==> config.mk <==
export PLATFORM = asap7
export DESIGN_NAME = tribus_lane_ctrl
export DESIGN_NICKNAME = d
export VERILOG_FILES = /design/src/rtl/tribus_pkg.sv /design/src/rtl/tribus_rx_sync.sv /design/src/rtl/tribus_lane_ctrl.sv
export SDC_FILE = /design/constraint.sdc
export NUM_CORES = 1
export LEC_CHECK = 0
export ABC_AREA = 1
export BUFFER_PORTS_ARGS = -buffer_cell BUFx2_ASAP7_75t_R
export CAP_MARGIN = 40
export CORE_UTILIZATION = 40
export CORNER = WC
export CTS_BUF_LIST = BUFx4_ASAP7_75t_R BUFx8_ASAP7_75t_R
export CTS_CLUSTER_DIAMETER = 15
export DETAILED_ROUTE_END_ITERATION = 10
export PLACE_DENSITY = 0.65
export SLEW_MARGIN = 10
export SYNTH_ARGS = -nofsm -noshare
export SYNTH_HDL_FRONTEND = slang
export SYNTH_SLANG_ARGS = --single-unit
==> constraint.sdc <==
# times in ps, capacitances in fF
create_clock -name CLK -period 405 [get_ports CLK]
set_clock_uncertainty 15 [all_clocks]
set_input_delay 0 -clock CLK [delete_from_list [all_inputs] [get_ports CLK]]
set_output_delay 0 -clock CLK [all_outputs]
set_load 2 [all_outputs]
==> src/rtl/tribus_pkg.sv <==
// Shared types and constants for the tribus lane controller.
// Optional receive synchronizer is selected by TRIBUS_RX_SYNC_EN.
package tribus_pkg;

  typedef enum logic [1:0] {
    StIdle   = 2'd0,
    StDrive  = 2'd1,
    StTurn   = 2'd2,
    StSample = 2'd3
  } state_e;

  localparam int unsigned DefDriveCycles = 2;
  localparam int unsigned DefTurnCycles  = 1;
  localparam int unsigned SyncStages     = 2;

  function automatic int unsigned max_u(input int unsigned a, input int unsigned b);
    return (a > b) ? a : b;
  endfunction

endpackage

==> src/rtl/tribus_rx_sync.sv <==
// Multi-flop synchronizer for the sampled bus; only built when TRIBUS_RX_SYNC_EN is defined.
module tribus_rx_sync
  import tribus_pkg::*;
#(
  parameter int unsigned Width = 8
) (
  input  logic             clk_i,
  input  logic             rst_ni,
  input  logic [Width-1:0] d_i,
  output logic [Width-1:0] q_o
);

  logic [Width-1:0] stage_q [SyncStages];

  always_ff @(posedge clk_i or negedge rst_ni) begin
    if (!rst_ni) begin
      for (int i = 0; i < SyncStages; i++) stage_q[i] <= '0;
    end else begin
      stage_q[0] <= d_i;
      for (int i = 1; i < SyncStages; i++) stage_q[i] <= stage_q[i-1];
    end
  end

  assign q_o = stage_q[SyncStages-1];

endmodule

==> src/rtl/tribus_lane_ctrl.sv <==
// Sequencer for inverting tristate bus drivers: drive, forced turnaround, and bus sampling.
// Define TRIBUS_RX_SYNC_EN to sample the bus through a synchronizer (SAMPLE then lasts 3 cycles).
module tribus_lane_ctrl
  import tribus_pkg::*;
#(
  parameter int unsigned WIDTH        = 8,
  parameter int unsigned DRIVE_CYCLES = DefDriveCycles,
  parameter int unsigned TURN_CYCLES  = DefTurnCycles
) (
  input  logic             CLK,
  input  logic             RSTB,
  input  logic             tx_valid,
  output logic             tx_ready,
  input  logic [WIDTH-1:0] tx_data,
  input  logic             rx_req,
  output logic             rx_valid,
  output logic [WIDTH-1:0] rx_data,
  output logic [WIDTH-1:0] drv_data,
  output logic             drv_en,
  input  logic [WIDTH-1:0] bus_in,
  output logic             busy
);

  logic [WIDTH-1:0] bus_samp;

`ifdef TRIBUS_RX_SYNC_EN
  localparam int unsigned SampleCycles = SyncStages + 1;

  tribus_rx_sync #(
    .Width(WIDTH)
  ) u_rx_sync (
    .clk_i (CLK),
    .rst_ni(RSTB),
    .d_i   (bus_in),
    .q_o   (bus_samp)
  );
`else
  localparam int unsigned SampleCycles = 1;

  assign bus_samp = bus_in;
`endif

  localparam int unsigned CntMax = max_u(max_u(DRIVE_CYCLES, TURN_CYCLES), SampleCycles);
  localparam int unsigned CntW   = $clog2(CntMax + 1);

  state_e           state_q, state_d;
  logic [CntW-1:0]  cnt_q, cnt_d;
  logic             drv_en_q, drv_en_d;
  logic [WIDTH-1:0] drv_data_q, drv_data_d;
  logic             rx_valid_q, rx_valid_d;
  logic [WIDTH-1:0] rx_data_q, rx_data_d;

  always_comb begin
    state_d    = state_q;
    cnt_d      = cnt_q;
    drv_en_d   = drv_en_q;
    drv_data_d = drv_data_q;
    rx_valid_d = 1'b0;
    rx_data_d  = rx_data_q;
    unique case (state_q)
      StIdle: begin
        // Writes win over reads; a held rx_req is picked up once the turnaround ends.
        if (tx_valid) begin
          drv_data_d = ~tx_data;
          drv_en_d   = 1'b1;
          cnt_d      = CntW'(DRIVE_CYCLES - 1);
          state_d    = StDrive;
        end else if (rx_req) begin
          cnt_d   = CntW'(SampleCycles - 1);
          state_d = StSample;
        end
      end
      StDrive: begin
        if (cnt_q == '0) begin
          drv_en_d = 1'b0;
          cnt_d    = CntW'(TURN_CYCLES - 1);
          state_d  = StTurn;
        end else begin
          cnt_d = cnt_q - CntW'(1);
        end
      end
      StTurn: begin
        if (cnt_q == '0) state_d = StIdle;
        else             cnt_d   = cnt_q - CntW'(1);
      end
      StSample: begin
        drv_en_d = 1'b0;
        if (cnt_q == '0) begin
          rx_data_d  = bus_samp;
          rx_valid_d = 1'b1;
          state_d    = StIdle;
        end else begin
          cnt_d = cnt_q - CntW'(1);
        end
      end
      default: state_d = StIdle;
    endcase
  end

  always_ff @(posedge CLK or negedge RSTB) begin
    if (!RSTB) begin
      state_q    <= StIdle;
      cnt_q      <= '0;
      drv_en_q   <= 1'b0;
      drv_data_q <= '1;
      rx_valid_q <= 1'b0;
      rx_data_q  <= '0;
    end else begin
      state_q    <= state_d;
      cnt_q      <= cnt_d;
      drv_en_q   <= drv_en_d;
      drv_data_q <= drv_data_d;
      rx_valid_q <= rx_valid_d;
      rx_data_q  <= rx_data_d;
    end
  end

  // tx_ready is gated by RSTB so it reads low throughout reset.
  assign tx_ready = (state_q == StIdle) && RSTB;
  assign busy     = (state_q != StIdle);
  assign drv_en   = drv_en_q;
  assign drv_data = drv_data_q;
  assign rx_valid = rx_valid_q;
  assign rx_data  = rx_data_q;

endmodule

[After elaboration in Yosys (flattened, before gate mapping)]
Cells that the tools add are included.
Operators by class
  $mul: 0
  $lt $le $gt $ge: 0
  bitwise gates (word level): 1
  reduce and logical (&&, ||, !) cells: 11
  divide/modulo/power cells: 0
  equal/unequal tests: 8
  multiplexer cells: 15
  shifts and indexed selects: 0
  add/subtract/negate cells: 1
Operators by type and width (count)
  2-bit two-way mux: 8
  2-bit case mux with 3 select lines: 2
  8-bit inverter: 1
  2-bit != test, second input constant: 3
  2-bit AND reduction: 3
  3-bit AND reduction: 2
  2-bit == test, second input constant: 2
  2-bit logical NOT: 2
  1-bit two-way mux: 4
  3-bit != test, second input constant: 1
  1-bit case mux with 3 select lines: 1
  3-bit nonzero test: 1
  2-bit by 1-bit == test with 1-bit output, second input constant: 1
  2-bit by 1-bit != test with 1-bit output, second input constant: 1
  2-bit nonzero test: 1
  2-bit OR reduction: 1
  2-bit by 1-bit subtractor with 2-bit output, second input constant: 1
  1-bit logical AND: 1
Word-level totals
  output and inout port bits: 20
  memories kept: 0
  logic and storage cells: 42
  input bits: 20
  memory bits (read-only): 0
  RAM bits: 0
  bits in latches: 0
  flip-flop bits (word level): 22

[Depth between registers and ports, before layout]
Gate-level depths: netlist of run 1.
  depth after elaboration: 4
  depth in mapped cells: 6
  gate-level depth less buffers: 5

[Worst setup path before layout of run 1]
No wires, ideal clock.
  kind: flip-flop to flip-flop
  start point: register state_q[1]
  end point: register drv_data_q[6] (netlist: drv_data[6])
  required time: 355.9 ps
  arrival: 311.0 ps
  path slack: 44.9 ps
  cell stages (with the launch flop): 7
  period minus slack after synthesis: 360.1 ps
  library setup time: 34.1 ps
  cells stage by stage: DFFASRHQNx1 > BUFx12f > NAND2x2 > NOR2x2 > BUFx12f > NAND2x2 > OA21x2
Between the ends
  longest elaborated chain between the ends: 2
Ends and longest elaborated chain
  from (decl): line tribus_lane_ctrl.sv:46  | state_e state_q, state_d;
  from (signal assigned): line tribus_lane_ctrl.sv:102  | state_q <= StIdle;
  from (signal assigned): line tribus_lane_ctrl.sv:109  | state_q <= state_d;
  2-bit logical NOT: line tribus_lane_ctrl.sv:60  | unique case (state_q)
  2-bit AND reduction (no line)
  to (signal assigned): line tribus_lane_ctrl.sv:112  | drv_data_q <= drv_data_d;
  to (decl): line tribus_lane_ctrl.sv:49  | logic [WIDTH-1:0] drv_data_q, drv_data_d;
No other way between the ends.
A chain may end at the register's enable or synchronous reset.

[Worst setup path in the final report of run 1]
  start point: register state_q[0]
  end point: register cnt_q[0]
Between the ends
  longest elaborated chain between the ends: 4
  elaborated cells on any way between the ends: 9
  classes of those cells: eq/ne (5); mux (1); reduce/logical (3)
Ends and longest elaborated chain
  2-bit == test: line tribus_lane_ctrl.sv:60
  2-bit OR reduction (no line)
  2-bit != test (no line)
  2-bit AND reduction (no line)
  to (signal assigned): line tribus_lane_ctrl.sv:110  | cnt_q <= cnt_d;
  to (decl): line tribus_lane_ctrl.sv:47  | logic [CntW-1:0] cnt_q, cnt_d;
Parallel ways exist; a longest one is shown, timed or not.

==> results.md, run 1 <==
- The flow ran to the end, and the final reports show no timing, DRC or antenna violations.
- Clock latency on the worst-skew pair, taken at its later pin, is about 76 ps.
- The share of cells above drive strength 1 is about half.
- The via count of the first global-routing pass came to 1489.
- The instance count after placement with tap cells included is 228.
- The number of iterations in the first detailed-routing pass is 2.
- A synthesized cell averages ~0.15 µm².
- STA classifies the critical path startpoint as a flop.
- Once detail routing completed, the nets flagged for antenna violations numbered 0.
- On the critical path the largest part of the delay comes from buffers and inverters.
- After detailed routing, the average wire length per cell comes to roughly 1.2 µm.
- The standard cell core area is approximately 42 µm².
- The worst pin sits at a relative slew slack of between 40% and 50%.
- Walking the worst path, the cells encountered are BUFx2 -> INVx2 -> NAND2x1 -> NOR2x1 -> NOR2x1 -> OAI21x1 -> BUFx2.
- CTS built an H-tree with a depth of 1.
- In this run the static leakage power is roughly 0.25 µW.
- Setup violations remaining at the end of the flow were counted as 0.
- At the end of routability-driven placement, the weighted congestion stood at a little under 0.5.
- Setup repair after global routing left no endpoint under its margin.
- The largest individual stage delay along the critical path comes from the cell DFFASRHQNx1_ASAP7_75t_R.
- The category of the worst setup path capture point is a flop.
- The initial cell density of the core is between 40 and 50%.
- The portion of total power attributed to combinational logic is 57.1%.
- The endpoint required time on the critical path is around 440 ps.
- The fraction of the core area covered by cells at the end of the flow is approximately 64%.
- The maximum frequency from static timing analysis is ~2600 MHz.
- Buffers inserted during clock tree synthesis total 3.
- The min-delay analysis places its worst path in the category input port to flop.
- By startpoint and endpoint, the worst setup path is classified as flop to flop.
- Summed over all layers, the global routing overflow is 0.
- Once detailed placement completed, the half-perimeter wirelength came to 245 µm.
- The count of boundary I/O pins is 40.
- The switching power share of the total is 41.4%.
- After clock tree synthesis, the clock-pin slew on the worst setup and hold paths is roughly 38 ps.
- The clock network accounts for a little under a tenth of the total power.
- In this run, flip-flops and latches consume about a third of the power.
- The die covers between 70 and 80 µm².
- Row generation in the floorplan step produced 24 rows.
- At the worst endpoint, the arrival time is a little over 400 ps.
- In this run the cell area of the synthesized design comes to about 17 µm².
- The global-route wire length before repair is around 630 µm.
- TritonCTS built the clock tree.
- The part of the cycle the worst path needs is 93.7%.
- The routed design has 351 µm of wire.
- Subtracting the final worst setup slack from the clock period gives 380 ps.
- Along the worst path, the maximum fanout reaches 9.
- The power per cell area is between 10000 and 15000 nW/µm².
- Entering global routing, the biggest net connects 21 pins.
- The layout-stage area growth over the synthesis result is 56.0%.
- Summing the sequential cell areas from Yosys gives 47.7% of the chip area.
- The measured slew at the worst slew-check pin is ~160 ps.
- Power comes to 291 µW.
- The post-route worst hold slack is between 5 and 6 ps.
- The sum of negative setup slack is 0 ps.
- The tree is rooted in a BUFx4_ASAP7_75t_R.
- The height of the die is 8.61 µm.
- The cell-internal power is roughly 170 µW.
- In this run the horizontal extent of the chip is between 8 and 9 µm.
- Across all layers, the routed design uses approximately 1400 vias.
- Global routing used under 10% of the available tracks.
- The number of buffer and inverter instances along the worst setup path is 3.
- Across the VDD grid, the largest voltage drop is between 2 and 3 mV.
- The repair_antennas step left the layout with diodes totalling 0.
- The reported max-cap violation count is 0.
- Counting along the longest clock path gives a buffer depth of 2.
- Once the clock tree was built, the setup fixing pass inserted 0 buffers.
- Summed over all nets, the switching power comes to ~120 µW.
- For this run, the number of Yosys warnings is 1.
- For this run, design rule violations remaining after detail routing come to 0.
- The post-synthesis instance total is between 100 and 150.
- For this block, the initial DRC count from the detailed router was 20.
- The largest single stage delay on the critical path is about 120 ps.
- The number of slew-limit violations in the final report is 0.
- The number of register bits inferred by synthesis is 22.
- Once layout is complete, the cells apart from fillers number a little under 300.
- The hold violation count in the final report is 0.
- Synthesis instantiated 17 different standard cells from the library.
- The clock drives 22 sinks.
- The count of buffers inserted at the top-level ports is 39.
- In the routed layout, each cell is associated on average with a via count of 4.93.
- The net count reported at finish is around 270.
path summary, 6_finish.rpt:
check | start | end | slack, ps | depth (start not counted)
hold / removal | rx_req | cnt_q[1]$_DFFE_PN0P_ | 5 | 6
hold reg to reg | rx_data[4]$_DFFE_PN0P_ | rx_data[4]$_DFFE_PN0P_ | 66 | 1
min in group asynchronous | RSTB | rx_data[1]$_DFFE_PN0P_ | 12 | 6
setup reg to reg | state_q[0]$_DFFE_PN0P_ | cnt_q[0]$_DFFE_PN0P_ | 25 | 7
setup / recovery | state_q[0]$_DFFE_PN0P_ | cnt_q[0]$_DFFE_PN0P_ | 25 | 7
max in group asynchronous | RSTB | drv_data[7]$_DFFE_PN1P_ | 212 | 7
flip-flops by register name (all words and copies together), names as in the netlist:
signal and count:
rx_data 8, rx_valid 1, state_q 2, cnt_q 2, drv_en 1, drv_data 8
cells by family (layout without fill, tap and decap cells):
kind of cell / Yosys count / in the layout / share of synthesized area [%]
compound gates: 27 / 27 / 16.9
simple gates: 36 / 36 / 24.0
other cells: 1 / 22 / 0.250
buf+inv: 29 / 138 / 11.1
flops: 22 / 22 / 47.7
power groups by stage:
stage,Combinational (µW),Clock [µW],Sequential (µW)
floorplan,121,0,98.6
global placement,150,0,98.5
detailed placement,151,0,98.9
CTS,167,27.9,97.3
global route,176,29.4,98.7
finish,166,27.3,97.3
cells in the final DEF, fill, tap and decap left out, drive strengths merged:
cell type	count
AND2	1
AND3	1
AO21	3
AOI21	2
BUF	111
DFFASRHQN	22
INV	27
NAND2	14
NAND3	11
NOR2	9
OA21	9
OAI21	12
OAI22	1
TIEHI	22
worst reg2reg max path, delay by kind of cell, from the launching register on:
| kind | cells | stage delay (ps) |
|---|---|---|
| AOI/OAI and AO/OA | 1 | 19 |
| buffers and inverters | 3 | 133 |
| DFF | 1 | 117 |
| and+or+nand+nor | 3 | 69 |
metal layers:
metal	vias to the layer above	routed length, µm	GRT usage (%)
M7	-	0	0
M6	0	0	0
M5	0	23	3.51
M4	24	25	1.81
M3	75	180	13.5
M2	753	121	12.5
M1	592	-	-
per-stage QoR:
step	instance area (µm²)	setup slack, ps
global route	27.3	12.2
detailed placement	22.4	55.0
finish	27.3	25.4
floorplan	18.4	44.9
global placement	22.4	60.3
CTS	27.3	24.1
cell usage after synthesis:
cell                     count  area, µm²
INVx1_ASAP7_75t_R           25       1.09
DFFASRHQNx1_ASAP7_75t_R     22       8.34
NAND2x1_ASAP7_75t_R         12       1.05
OAI21x1_ASAP7_75t_R         12       1.40
NAND3x1_ASAP7_75t_R         11       1.76
OA21x2_ASAP7_75t_R           9      0.919
NOR2x1_ASAP7_75t_R           7      0.612
AO21x1_ASAP7_75t_R           3      0.262
BUFx12f_ASAP7_75t_R          3      0.787
AOI21x1_ASAP7_75t_R          2      0.233
NAND2x2_ASAP7_75t_R          2      0.292
NOR2x2_ASAP7_75t_R           2      0.292
AND2x2_ASAP7_75t_R           1     0.0875
AND3x1_ASAP7_75t_R           1     0.0875
INVx2_ASAP7_75t_R            1     0.0583
OAI22x1_ASAP7_75t_R          1      0.146
TIEHIx1_ASAP7_75t_R          1     0.0437
area by class of cell:
class	instances	area (µm²)
tie cells	22	0.962
fillers	225	15.1
multi-input cells	63	7.14
clock buffers	3	0.306
well taps	48	1.40
flip-flops and latches	22	8.34
clock inverters	1	0.0729
inverters	26	1.15
repair buffers	108	7.87
repair_timing:
| action | in CTS | in global routing |
|---|---|---|
| endpoints found under the hold margin | 42 | 0 |
| hold buffers | 61 | 0 |
| gates resized for setup | 0 | 0 |
No activity file was read; power rests on OpenSTA's default activity.
==> run 2, diff against run 1 <==
- CORE_UTILIZATION: 40 -> 38
- PLACE_DENSITY: 0.65 -> default
==> run 2 against run 1 <==
Sequential power rose by 2.5%; largest power group unchanged; core utilization shrank 2.6 points; final cell count is 1.0% lower; via count shrank 1.6%; critical path depth down 1; die area is 4.0% higher; total power decreased by 0.38%.
==> results.md, run 2 (synthesis gave the netlist of run 1 again) <==
- The largest stage delay on the critical path is about 140 ps.
- The arrival time at the worst endpoint is ~420 ps.
- Counting every sink on the clock net gives 22.
- The via count of the first global-routing pass is 1427.
- Once the clock tree was built, the resizer swapped 0 gates to a different size.
- The share of cells above drive strength 1 is about 51%.
- The analysis attributes to cell leakage a power of 0.249 µW.
- After detailed routing, the number of remaining DRC violations is 0.
- The setup path with the least slack is of type flop to flop.
- Counting the buffers created by CTS gives 3.
- The min-delay analysis places its worst path in the category input port to flop.
- The count of boundary I/O pins is 40.
- The most common library cell in the layout ignoring fill and taps is BUFx2_ASAP7_75t_R.
- The number of slew-limit violations in the final report was 0.
- The endpoint required time on the critical path is approximately 440 ps.
- The height of the die is just under 9 µm.
- The flow ran to the end, and the final reports show no timing, DRC or antenna violations.
- At the later pin of the worst-skew pair, clock insertion delay measures ~77 ps.
- The sum of negative setup slack is 0 ps.
- The count of buffers inserted at the top-level ports is 39.
- The beginning of the worst register-to-register path is state_q[1]$_DFFE_PN0P_.
- The most critical setup path has its startpoint at state_q[1]$_DFFE_PN0P_.
- STA classifies the critical path startpoint as a flop.
- Walking the worst path, the cells encountered are INVx1 -> NAND3x1 -> OAI21x1 -> BUFx2 -> OAI21x1 -> BUFx2.
- Wire segments on M3 add up to ~170 µm in the final route.
- The first global-routing pass estimated between 600 and 700 µm of wire.
- The global placement routability congestion is 0.527.
- The routed length per instance is roughly 1.2 µm.
- The highest metal layer with signal wires is M5.
- The post-detailed-placement cell area is around 22 µm².
- The floorplan step set the die width to 8.78 µm.
- The level count of the clock H-tree is 1.
- The measured slew at the worst slew-check pin is 172 ps.
- The family of cells with the greatest summed delay on the critical path is flip-flops.
- The number of core rows is 24.
- Setup violations remaining at the end of the flow were counted as 0.
- Once layout is done, the placed cells without fillers occupy between 20 and 30 µm².
- The reg2reg setup slack is about 15 ps.
- The cell with the largest stage delay on the worst path is DFFASRHQNx1_ASAP7_75t_R.
- The part of the cycle the worst path needs is 96.3%.
- For this run, the detailed router's first-pass iteration total came to 2.
- The worst hold path was traced through 6 stages.
- After the last flow step, the layout net total stands at 263.
- TritonCTS built the clock tree.
- The tightest slew margin relative to the limit is about 46%.
- The worst IR drop on VDD is 2.64 mV.
- After layout, the minimum clock period comes to ~390 ps.
- After clock tree synthesis, the clock-pin slew on the worst setup and hold paths is between 30 and 40 ps.
- The largest fanout on the critical path is 7.
- The floorplan step defined a core boundary enclosing 43.7 µm².
- The worst setup path is captured at a flop.
- Measured in cells, the most critical reg-to-reg path has a length of 6.
- Timing would allow up to roughly 2600 MHz.
- The repair_antennas step left the layout with diodes totalling 0.
- After clock tree synthesis, the setup repair step added 0 buffers.
- Once detail routing completed, the nets flagged for antenna violations numbered 0.
- After the first detailed-routing iteration, the DRC count stood at 25.
- From synthesis to final layout, the design area changed by 54.8%.
- The routed layout has ~1400 vias.
- After detailed routing, the number of vias per cell comes to just under 5.
- The area of the die is 77.1 µm².
- The M2 routed wirelength after detailed routing is ~140 µm.
- The HPWL after detailed placement is around 250 µm.
- For this run, the total global-route usage over all layers was measured as roughly 6.1%.
- No sink is reached through more buffers than the 2 on the longest clock path.
- After detailed routing, the total wire length is about 360 µm.
- In this run the clock root is driven by a BUFx4_ASAP7_75t_R.
- The worst hold path begins at tx_data[4].
- The critical path runs through a total of 6 cells.
- The hold violation count in the final report is 0.
- The initial utilization of the core area, before any placement, comes to around two fifths.
- The reported max-cap violation count is 0.
- The routed design uses around 31 µm of M4 wire.
- Leaving out fill and tap cells, the most frequent cells in the layout are BUFx2_ASAP7_75t_R (105), INVx1_ASAP7_75t_R (25), DFFASRHQNx1_ASAP7_75t_R (22), TIEHIx1_ASAP7_75t_R (22).
- The number of buffers and inverters on the critical path is 3.
- Setup repair after global routing left no endpoint under its margin.
- The hold buffer count at CTS is 60.
- The final global-route overflow total is 0.
- After the flow finishes, the layout carries non-filler instances totaling 290.
- Entering global routing, the biggest net connects 18 pins.
- The instance count after placement with tap cells included is 226.
- The power per cell area is 10700 nW/µm².
==> run 2: cell count changes in the layout (fill, tap and decap cells not counted), sizes merged <==
cell  change
BUF       -3
==> run 2: area by class of cell <==
type,count,area (µm²)
fill,255,16.7
sequential,22,8.34
timing repair buffer,105,7.65
multi-input combinational,63,7.14
tap,48,1.40
inverter,26,1.15
tie,22,0.962
clock buffer,3,0.306
clock inverter,1,0.0729
==> run 2: path summary, 6_finish.rpt <==
| check | end |
|---|---|
| min | drv_data[4]$_DFFE_PN1P_ |
| min in group asynchronous | drv_data[6]$_DFFE_PN1P_ |
| max reg2reg | cnt_q[0]$_DFFE_PN0P_ |
| min reg2reg | rx_data[2]$_DFFE_PN0P_ |
| max in group asynchronous | drv_data[0]$_DFFE_PN1P_ |
| max | cnt_q[0]$_DFFE_PN0P_ |
==> run 2: through the flow <==
step | utilization (%) | hold slack (ps) | setup WS (ps) | total power [µW]
floorplan | - | -57.8 | 44.9 | 220
global placement | 50.9 | 4.98 | 50.4 | 248
detailed placement | 50.9 | 6.64 | 41.5 | 250
CTS | 61.8 | 3.42 | 15.8 | 292
global route | 61.8 | 5.44 | 1.39 | 302
finish | 61.8 | 3.88 | 15.0 | 290
==> run 2: layer usage <==
layer	global-route usage (%)	up-vias
M3	12.4	66
M7	0	-
M6	0	0
M5	2.58	0
M2	12.6	747
M1	-	586
M4	2.36	22
==> run 2: tightest hold or removal path, cell delays in order <==
cell                 delay, ps
BUFx2_ASAP7_75t_R           19
BUFx2_ASAP7_75t_R           23
BUFx2_ASAP7_75t_R           24
NAND2x1_ASAP7_75t_R         11
BUFx2_ASAP7_75t_R           26
OA21x2_ASAP7_75t_R          23
==> run 2: where the power goes <==
part           internal (µW)  switching (µW)  leakage [µW]  total (µW)
clock                   11.3            16.2       0.00601        27.5
sequential              84.6            15.0        0.0530        99.7
combinational           73.0            89.1         0.190         162
total                    169             120         0.249         290
